--- src/rtl/uint3_add_arbiter.sv ---
// uint3_add_arbiter: two requesters share one WIDTH-bit adder through a round-robin arbiter into a one-entry result register
module uint3_add_arbiter #(
  parameter int WIDTH = 3
) (
  input  logic             CLK,
  input  logic             RESET,
  input  logic             req0_valid,
  input  logic [WIDTH-1:0] req0_a,
  input  logic [WIDTH-1:0] req0_b,
  output logic             req0_ready,
  input  logic             req1_valid,
  input  logic [WIDTH-1:0] req1_a,
  input  logic [WIDTH-1:0] req1_b,
  output logic             req1_ready,
  output logic             out_valid,
  output logic [WIDTH-1:0] out_sum,
  output logic             out_carry,
  output logic             out_id,
  input  logic             out_ready,
  output logic [7:0]       cnt0,
  output logic [7:0]       cnt1
);
  typedef enum logic {EMPTY, FULL} state_t;
  state_t           state_q, state_d;
  logic             ptr_q, id_q, carry_q;
  logic [WIDTH-1:0] sum_q;
  logic [7:0]       cnt0_q, cnt1_q;
  logic             can_accept, win, accept;
  logic [WIDTH:0]   res;
  assign can_accept = (state_q == EMPTY) || out_ready;
  // ptr only matters when both are valid; otherwise the lone valid requester wins
  assign win        = (req0_valid && req1_valid) ? ptr_q : req1_valid;
  assign req0_ready = !RESET && can_accept && req0_valid && !win;
  assign req1_ready = !RESET && can_accept && req1_valid && win;
  assign accept     = req0_ready || req1_ready;
  assign res        = win ? ({1'b0, req1_a} + {1'b0, req1_b}) : ({1'b0, req0_a} + {1'b0, req0_b});
  always_comb begin
    state_d = state_q;
    state_d = accept ? FULL : (state_q == FULL && out_ready) ? EMPTY : state_q;
  end
  always_ff @(posedge CLK) begin
    if (RESET) begin
      state_q <= EMPTY;
      sum_q   <= '0;
      carry_q <= 1'b0;
      id_q    <= 1'b0;
      ptr_q   <= 1'b0;
      cnt0_q  <= '0;
      cnt1_q  <= '0;
    end else begin
      state_q <= state_d;
      if (accept) begin
        {carry_q, sum_q} <= res;
        id_q             <= win;
        ptr_q            <= !win;
        cnt0_q           <= cnt0_q + {7'd0, !win};
        cnt1_q           <= cnt1_q + {7'd0, win};
      end
    end
  end
  assign out_valid = (state_q == FULL);
  assign out_sum   = sum_q;
  assign out_carry = carry_q;
  assign out_id    = id_q;
  assign cnt0      = cnt0_q;
  assign cnt1      = cnt1_q;
endmodule

--- config.mk ---
export PLATFORM = asap7
export DESIGN_NAME = uint3_add_arbiter
export DESIGN_NICKNAME = d
export VERILOG_FILES = /design/src/rtl/uint3_add_arbiter.sv
export SDC_FILE = /design/constraint.sdc
export NUM_CORES = 1
export LEC_CHECK = 0
export BUFFER_PORTS_ARGS = -buffer_cell BUFx4_ASAP7_75t_R
export CORE_ASPECT_RATIO = 2
export CORE_MARGIN = 0.75
export CORE_UTILIZATION = 40
export CORNER = BC
export CTS_CLUSTER_DIAMETER = 30
export CTS_CLUSTER_SIZE = 28
export DETAILED_ROUTE_END_ITERATION = 8
export HOLD_SLACK_MARGIN = 10.0
export PLACE_DENSITY = 0.62
export REMOVE_ABC_BUFFERS = 1
export SYNTH_ARGS = -nofsm -noshare
export SYNTH_HDL_FRONTEND = slang
export SYNTH_SLANG_ARGS = --single-unit
--- constraint.sdc ---
# times in ps, capacitances in fF
create_clock -name CLK -period 250 [get_ports CLK]
set_input_delay 50 -clock CLK [delete_from_list [all_inputs] [get_ports CLK]]
set_output_delay 50 -clock CLK [all_outputs]
set_load 2 [all_outputs]
==> impl_metrics.prom, run 1 <==
# TYPE chip_impl_metric gauge
chip_impl_metric{name="worstSetupPathDepth",unit=""} 3
chip_impl_info{name="clock_tree_from_tritoncts",value="built"} 1
chip_impl_metric{name="combinationalPowerShare",unit="%"} 23.4
chip_impl_metric{name="cts_setup_buffers",unit=""} 0
chip_impl_metric{name="timing.critical_path.slowest_cell_delay",unit="ps"} 59
chip_impl_metric{name="number_of_i_o_port_buffers",unit=""} 40
chip_impl_metric{name="grt_pass1_vias",unit=""} 1574
chip_impl_metric{name="cp_num_buf_inv",unit=""} 1
chip_impl_metric{name="final_period_minus_worst_setup_slack",unit="ps"} 235
chip_impl_metric{name="drive_above_1_share",unit="%"} 42.9
chip_impl_metric{name="design.core.area",unit="sq um"} 53.2
chip_impl_metric{name="clock_latency",unit="ps"} 37
chip_impl_metric{name="synth-xor-area-share",unit="%"} 3.72
chip_impl_info{name="crit_family",value="simple AND/OR/NAND/NOR gates"} 1
chip_impl_metric{name="critical_path.max_fanout",unit=""} 6
chip_impl_metric{name="ioPinCount",unit=""} 41
chip_impl_metric{name="postCtsHoldBufs",unit=""} 0
chip_impl_metric{name="worst_ir_drop_vdd",unit="V"} 0.00470
chip_impl_metric{name="yosys_warnings",unit=""} 1
chip_impl_metric{name="globalRouteTotalUtil",unit="%"} 6.99
chip_impl_metric{name="worst_r2r_path_depth",unit=""} 4
chip_impl_info{name="yosys.area.top_type",value="DFFHQNx1_ASAP7_75t_R"} 1
chip_impl_metric{name="detailedRoute.firstIterationViolations",unit=""} 25
chip_impl_metric{name="synthAdderAreaFrac",unit="%"} 2.84
chip_impl_metric{name="cts-buffers-inserted",unit=""} 3
chip_impl_info{name="run_status",value="finished, final reports clean"} 1
chip_impl_info{name="worstSetupEndpointType",value="primary output"} 1
chip_impl_metric{name="drt_pass1_iterations",unit=""} 3
chip_impl_info{name="startpoint_type",value="register"} 1
chip_impl_metric{name="final-setup-viol-count",unit=""} 0
chip_impl_metric{name="timing_max_transition_violations_final",unit=""} 0
chip_impl_metric{name="cell_internal_pwr",unit="uW"} 226
chip_impl_info{name="worst_r2r_endpoint",value="cnt0[6]$_SDFFE_PP0P_"} 1
chip_impl_metric{name="areaGrowthSynthToFinish",unit="%"} 25.3
chip_impl_metric{name="power.static_leakage",unit="uW"} 0.0162
chip_impl_metric{name="fraction_of_the_mapped_netlist_area_in_simple_logic_gates",unit="%"} 25.2
chip_impl_metric{name="horizontal_die_dimension",unit="um"} 6.69
chip_impl_metric{name="place.detailed.hpwl",unit="um"} 345
chip_impl_metric{name="nets",unit=""} 219
chip_impl_info{name="worstReg2RegStart",value="cnt0[0]$_SDFFE_PP0P_"} 1
chip_impl_metric{name="dpl-instance-area",unit="sq um"} 26.6
chip_impl_metric{name="clock_tree.htree_level_count",unit=""} 1
chip_impl_metric{name="clock-sinks",unit=""} 23
chip_impl_metric{name="post_synth.cell_area_avg",unit="sq um"} 0.132
chip_impl_info{name="crit_chain",value="NAND2x2 > AND4x1 > BUFx4"} 1
chip_impl_metric{name="grt_pass1_wl",unit="um"} 709
chip_impl_metric{name="fin_worst_skew",unit="ps"} 2.80
chip_impl_metric{name="seq_area_frac_synth",unit="%"} 31.1
chip_impl_metric{name="route.m3.wl",unit="um"} 233
chip_impl_metric{name="maximum_clock_frequency",unit="MHz"} 4250
chip_impl_metric{name="crit_arrival",unit="ps"} 185
chip_impl_metric{name="ys_seq_elements",unit=""} 23
chip_impl_info{name="timing.critical_path.from",value="ptr_q$_SDFFE_PP0P_"} 1
chip_impl_metric{name="pwr-share-clk",unit="%"} 28.7
chip_impl_info{name="rsz0062_at_grt",value="false"} 1
chip_impl_metric{name="die_area",unit="sq um"} 79.5
chip_impl_metric{name="diodes",unit=""} 0
chip_impl_metric{name="tightestPinTransition",unit="ps"} 52.6
chip_impl_metric{name="total_non_filler_cell_area_in_the_finished_layout",unit="sq um"} 27.0
chip_impl_metric{name="total_switching_power",unit="uW"} 86.3
chip_impl_info{name="timing.setup.critical_path_class",value="register to primary output"} 1
chip_impl_info{name="dominant_combinational_cell_family_by_area_after_synthesis",value="simple AND/OR/NAND/NOR gates"} 1
chip_impl_metric{name="max_cap_violations",unit=""} 0
chip_impl_metric{name="reg2reg_setup_slack",unit="ps"} 80
chip_impl_metric{name="synth_cells",unit=""} 163
chip_impl_metric{name="clk_transition_reported_paths",unit="ps"} 31
chip_impl_metric{name="drt.antenna.violating_nets",unit=""} 0
chip_impl_metric{name="max_slew_margin",unit="%"} 83.6
chip_impl_metric{name="post_synth_top_area_share",unit="%"} 31.1
chip_impl_metric{name="grt_max_degree",unit=""} 14
chip_impl_metric{name="post-route-period-util",unit="%"} 94.1
chip_impl_metric{name="start_util",unit="%"} 40.5
chip_impl_metric{name="drt_drc_violations_left",unit=""} 0
chip_impl_metric{name="placement_rows",unit=""} 38
chip_impl_metric{name="power_density_cells",unit="mW/mm^2"} 11600
chip_impl_metric{name="syn-cell-area",unit="sq um"} 21.6
chip_impl_metric{name="cp_data_required_time",unit="ps"} 200
chip_impl_metric{name="library_cells_used_by_synthesis",unit=""} 35
chip_impl_metric{name="post_drt_wl_per_cell",unit="um"} 1.52
chip_impl_info{name="termination_of_the_worst_setup_path",value="req1_ready"} 1
chip_impl_metric{name="totalNegativeSetupSlack",unit="ps"} 0
chip_impl_metric{name="ctsLongestPathBuffers",unit=""} 2
chip_impl_metric{name="wl",unit="um"} 416
chip_impl_info{name="clockRootBuffer",value="BUFx2_ASAP7_75t_R"} 1
chip_impl_metric{name="power.sequential.fraction",unit="%"} 47.9
chip_impl_metric{name="routabilityCongestion",unit=""} 0.517
chip_impl_metric{name="m4WireLength",unit="um"} 18
chip_impl_metric{name="total_power",unit="uW"} 312
chip_impl_metric{name="sum_of_overflow_across_all_layers_after_global_routing",unit=""} 0
chip_impl_metric{name="detailroute.via_count",unit=""} 1518
chip_impl_metric{name="die_y",unit="um"} 11.9
chip_impl_info{name="synth.top_cells.by_area",value="DFFHQNx1_ASAP7_75t_R, BUFx6f_ASAP7_75t_R, INVx1_ASAP7_75t_R"} 1
chip_impl_info{name="timing.hold.worst.class",value="input pin to register"} 1
chip_impl_metric{name="ctsResizeCount",unit=""} 0
chip_impl_info{name="slowest_stage",value="DFFHQNx1_ASAP7_75t_R"} 1
chip_impl_metric{name="vias_per_cell",unit=""} 5.54
chip_impl_metric{name="synth_compound_gate_area_share",unit="%"} 24.7
chip_impl_metric{name="power.switching_fraction",unit="%"} 27.6
chip_impl_metric{name="timing_hold_violations_final",unit=""} 0
chip_impl_metric{name="m2Wirelength",unit="um"} 148
chip_impl_metric{name="num-fill-cells",unit=""} 305
worst min-delay path by stage:
stage,depth (start not counted),startpoint,to
detailed placement,1,out_sum[0]$_SDFFE_PP0P_,out_sum[0]$_SDFFE_PP0P_
finish,2,RESET,cnt0[1]$_SDFFE_PP0P_
CTS,2,RESET,cnt0[1]$_SDFFE_PP0P_
floorplan,1,out_sum[0]$_SDFFE_PP0P_,out_sum[0]$_SDFFE_PP0P_
global route,2,RESET,cnt0[1]$_SDFFE_PP0P_
global placement,1,out_sum[0]$_SDFFE_PP0P_,out_sum[0]$_SDFFE_PP0P_
sequential cells by signal, indices dropped and copies added (netlist names):
name       cells
ptr_q          1
out_sum        3
out_carry      1
cnt1           8
cnt0           8
out_id         1
out_valid      1
cell type report:
type / instances / area, sq um / share of cell area [%]
sequential: 23 / 6.71 / 24.8
multi-input combinational: 101 / 12.2 / 45.1
inverter: 29 / 1.30 / 4.80
tap: 76 / 2.22 / 8.20
timing repair buffer: 41 / 4.17 / 15.4
clock buffer: 4 / 0.452 / 1.67
synthesized netlist by cell type:
cell type	number
OR4x1_ASAP7_75t_R	3
NOR3x1_ASAP7_75t_R	1
BUFx2_ASAP7_75t_R	1
AO21x2_ASAP7_75t_R	1
AND3x1_ASAP7_75t_R	7
OA31x2_ASAP7_75t_R	4
AND2x4_ASAP7_75t_R	1
AND3x2_ASAP7_75t_R	3
AO21x1_ASAP7_75t_R	11
OAI21x1_ASAP7_75t_R	2
AND5x2_ASAP7_75t_R	1
AND4x2_ASAP7_75t_R	1
OR2x6_ASAP7_75t_R	1
AO31x2_ASAP7_75t_R	2
AOI21x1_ASAP7_75t_R	1
INVx1_ASAP7_75t_R	28
DFFHQNx1_ASAP7_75t_R	23
FAx1_ASAP7_75t_R	3
INVx3_ASAP7_75t_R	1
AOI221x1_ASAP7_75t_R	2
AOI211x1_ASAP7_75t_R	3
NAND2x1_ASAP7_75t_R	8
NAND2x2_ASAP7_75t_R	2
OA21x2_ASAP7_75t_R	8
XNOR2x2_ASAP7_75t_R	5
OR2x2_ASAP7_75t_R	1
BUFx6f_ASAP7_75t_R	9
AND2x2_ASAP7_75t_R	4
OR5x1_ASAP7_75t_R	2
OR3x1_ASAP7_75t_R	1
AND4x1_ASAP7_75t_R	4
NOR2x1_ASAP7_75t_R	8
OA211x2_ASAP7_75t_R	5
AO32x1_ASAP7_75t_R	2
AND5x1_ASAP7_75t_R	4
cells by family after synthesis:
group                      Yosys count
and+or+nand+nor                     52
xor gates and xnor gates             5
AOI/OAI and AO/OA                   41
DFF                                 23
buffers and inverters               39
adders and majority gates            3
routing by layer:
metal	global-route usage (%)	part of all wire [%]
M3	16.0	56
M2	13.5	36
M4	1.65	4.3
M5	2.46	3.6
M7	0	0
M6	0	0
power groups by stage:
stage | Sequential [uW] | Clock, uW | Combinational [uW]
2_1_floorplan | 154 | 0 | 45.7
3_3_place_gp | 155 | 0 | 73.3
3_5_place_dp | 155 | 0 | 73.5
4_1_cts | 150 | 90.4 | 73.7
5_1_grt | 150 | 93.3 | 76.8
6_report | 149 | 89.7 | 73.1
cells in the final DEF (no fill, tap or decap), drive strengths merged:
cell type  count
AO21          12
AO32           2
OA211          5
DFFHQN        23
AOI21          1
OA21           8
AO31           2
OR2            2
XNOR2          5
AOI211         3
FA             3
OR4            3
OR5            2
BUF           45
AND3          10
OA31           4
NAND2         10
NOR2           8
INV           29
AND4           5
AOI221         2
OR3            1
AND5           5
OAI21          2
AND2           5
NOR3           1
metrics by stage:
step / hold WS (ps) / util [%] / setup WS (ps) / cells
floorplan: 38.8 / - / 82.2 / 153
global placement: 41.2 / 49.9 / 40.2 / 270
detailed placement: 40.5 / 49.9 / 39.7 / 270
CTS: 29.2 / 50.8 / 14.4 / 274
global route: 29.3 / 50.8 / 9.91 / 274
finish: 28.7 / 50.8 / 14.9 / 274
No activity file was read; power rests on OpenSTA's default activity.
==> run 2: changes to the inputs <==
--- a/config.mk
+++ b/config.mk
@@ -15,6 +15,7 @@
 export DETAILED_ROUTE_END_ITERATION = 8
 export HOLD_SLACK_MARGIN = 10.0
 export PLACE_DENSITY = 0.62
+export RECOVER_POWER = 100
 export REMOVE_ABC_BUFFERS = 1
 export SYNTH_ARGS = -nofsm -noshare
 export SYNTH_HDL_FRONTEND = slang
==> impl_metrics.prom, run 2 (synthesis results as in run 1) <==
# TYPE chip_impl_metric gauge
chip_impl_metric{name="design.core.area",unit="sq um"} 53.2
chip_impl_metric{name="die_y",unit="um"} 11.9
chip_impl_metric{name="routabilityCongestion",unit=""} 0.517
chip_impl_metric{name="max_slew_margin",unit="%"} 80.4
chip_impl_info{name="timing.setup.critical_path_class",value="input pin to primary output"} 1
chip_impl_metric{name="horizontal_die_dimension",unit="um"} 6.69
chip_impl_info{name="run_status",value="finished, final reports clean"} 1
chip_impl_metric{name="start_util",unit="%"} 40.5
chip_impl_metric{name="post_drt_wl_per_cell",unit="um"} 1.52
chip_impl_metric{name="globalRouteTotalUtil",unit="%"} 6.99
chip_impl_metric{name="cp_data_required_time",unit="ps"} 200
chip_impl_metric{name="final_util",unit="%"} 50.3
chip_impl_metric{name="clk_transition_reported_paths",unit="ps"} 30
chip_impl_metric{name="clock-sinks",unit=""} 23
chip_impl_metric{name="worst_ir_drop_vdd",unit="V"} 0.00468
chip_impl_metric{name="fin_worst_skew",unit="ps"} 2.76
chip_impl_metric{name="power_density_cells",unit="mW/mm^2"} 11600
chip_impl_metric{name="clock_tree.htree_level_count",unit=""} 1
chip_impl_metric{name="drt_drc_violations_left",unit=""} 0
chip_impl_metric{name="sum_of_overflow_across_all_layers_after_global_routing",unit=""} 0
chip_impl_info{name="timing.hold.worst.class",value="input pin to register"} 1
chip_impl_metric{name="grt_max_degree",unit=""} 14
chip_impl_metric{name="final_period_minus_worst_setup_slack",unit="ps"} 235
chip_impl_info{name="commonest_cells_after_routing_fill_and_taps_aside",value="BUFx4_ASAP7_75t_R, INVx1_ASAP7_75t_R, DFFHQNx1_ASAP7_75t_R"} 1
chip_impl_info{name="worstSetupEndpointType",value="primary output"} 1
chip_impl_metric{name="detailroute.via_count",unit=""} 1515
chip_impl_metric{name="tightestPinTransition",unit="ps"} 62.8
chip_impl_metric{name="place.detailed.hpwl",unit="um"} 345
chip_impl_metric{name="diodes",unit=""} 0
chip_impl_metric{name="placement_rows",unit=""} 38
chip_impl_metric{name="pwr-share-clk",unit="%"} 28.8
chip_impl_metric{name="areaGrowthSynthToFinish",unit="%"} 24.1
chip_impl_metric{name="vias_per_cell",unit=""} 5.53
chip_impl_metric{name="power.sequential.fraction",unit="%"} 48.0
chip_impl_metric{name="grt_pass1_wl",unit="um"} 709
chip_impl_metric{name="postCtsHoldBufs",unit=""} 0
chip_impl_metric{name="ctsLongestPathBuffers",unit=""} 2
chip_impl_metric{name="grt_pass1_vias",unit=""} 1574
chip_impl_metric{name="hold-worst-slack",unit="ps"} 28.5
chip_impl_metric{name="drive_above_1_share",unit="%"} 41.4
chip_impl_metric{name="total_power",unit="uW"} 311
chip_impl_metric{name="number_of_i_o_port_buffers",unit=""} 40
chip_impl_metric{name="power.static_leakage",unit="uW"} 0.0160
chip_impl_metric{name="drt.antenna.violating_nets",unit=""} 0
chip_impl_metric{name="cts-buffers-inserted",unit=""} 3
chip_impl_metric{name="nets",unit=""} 219
chip_impl_metric{name="wl",unit="um"} 416
chip_impl_metric{name="route.m3.wl",unit="um"} 233
chip_impl_metric{name="m2Wirelength",unit="um"} 148
chip_impl_metric{name="detailedRoute.firstIterationViolations",unit=""} 23
chip_impl_metric{name="drt_pass1_iterations",unit=""} 3
chip_impl_info{name="clockRootBuffer",value="BUFx2_ASAP7_75t_R"} 1
chip_impl_metric{name="combinationalPowerShare",unit="%"} 23.2
chip_impl_metric{name="cts_setup_buffers",unit=""} 0
chip_impl_metric{name="critical_path.max_fanout",unit=""} 10
chip_impl_info{name="rsz0062_at_grt",value="false"} 1
chip_impl_metric{name="num-fill-cells",unit=""} 308
chip_impl_metric{name="timing_max_transition_violations_final",unit=""} 0
chip_impl_metric{name="power.switching_fraction",unit="%"} 27.6
chip_impl_metric{name="timing_hold_violations_final",unit=""} 0
chip_impl_metric{name="post-route-period-util",unit="%"} 93.8
chip_impl_info{name="most_frequent_standard_cell_in_the_layout_excluding_fill_and_tap_cells",value="BUFx4_ASAP7_75t_R"} 1
chip_impl_metric{name="totalNegativeSetupSlack",unit="ps"} 0
chip_impl_info{name="startpoint_type",value="input pin"} 1
chip_impl_metric{name="ioPinCount",unit=""} 41
chip_impl_metric{name="clock_latency",unit="ps"} 37
chip_impl_metric{name="total_switching_power",unit="uW"} 85.8
chip_impl_metric{name="max_cap_violations",unit=""} 0
chip_impl_metric{name="m4WireLength",unit="um"} 19
chip_impl_metric{name="ctsResizeCount",unit=""} 0
chip_impl_metric{name="crit_arrival",unit="ps"} 185
chip_impl_metric{name="final-setup-viol-count",unit=""} 0
chip_impl_metric{name="cell_internal_pwr",unit="uW"} 225
chip_impl_info{name="clock_tree_from_tritoncts",value="built"} 1
chip_impl_metric{name="die_area",unit="sq um"} 79.5
chip_impl_metric{name="maximum_clock_frequency",unit="MHz"} 4260
-- run 2: stage by stage --
stage / instances / instance area (sq um) / setup WS (ps)
detailed placement: 270 / 26.6 / 39.7
global placement: 270 / 26.6 / 40.2
global route: 274 / 26.8 / 9.79
finish: 274 / 26.8 / 15.5
floorplan: 153 / 20.2 / 82.2
CTS: 274 / 27.0 / 14.4
-- run 2: per-layer routing --
metal	GRT usage, %	up-vias	share of wire, %
M1	-	626	-
M2	13.5	804	36
M3	16.0	65	56
M4	1.65	20	4.6
M5	2.46	0	3.6
M6	0	0	0
M7	0	-	0
-- run 2: worst max-delay path, cell delays in order --
cell                delay (ps)
BUFx2_ASAP7_75t_R           23
INVx1_ASAP7_75t_R           37
AND4x1_ASAP7_75t_R          44
BUFx4_ASAP7_75t_R           26
-- run 2: worst paths after layout --
path	from	end	slack (ps)	depth (start not counted)
max	RESET	req1_ready	15	4
min	RESET	cnt0[1]$_SDFFE_PP0P_	29	2
max reg2reg	out_valid$_SDFFE_PP0P_	out_sum[0]$_SDFFE_PP0P_	74	4
min reg2reg	out_sum[0]$_SDFFE_PP0P_	out_sum[0]$_SDFFE_PP0P_	42	1
-- run 2: cell type report --
| class | instances | area, sq um | share of cell area [%] |
|---|---|---|---|
| tap | 76 | 2.22 | 8.28 |
| clock buffer | 4 | 0.452 | 1.69 |
| multi-input combinational | 101 | 12.0 | 44.8 |
| timing repair buffer | 41 | 4.13 | 15.4 |
| inverter | 29 | 1.27 | 4.74 |
| sequential | 23 | 6.71 | 25.1 |
-- run 2: power by group through the flow --
stage          clock (uW)  sequential (uW)  combinational, uW
2_1_floorplan           0              154               45.7
5_1_grt              93.3              150               75.9
3_5_place_dp            0              155               73.5
4_1_cts              90.4              150               73.7
3_3_place_gp            0              155               73.3
6_report             89.5              149               72.3
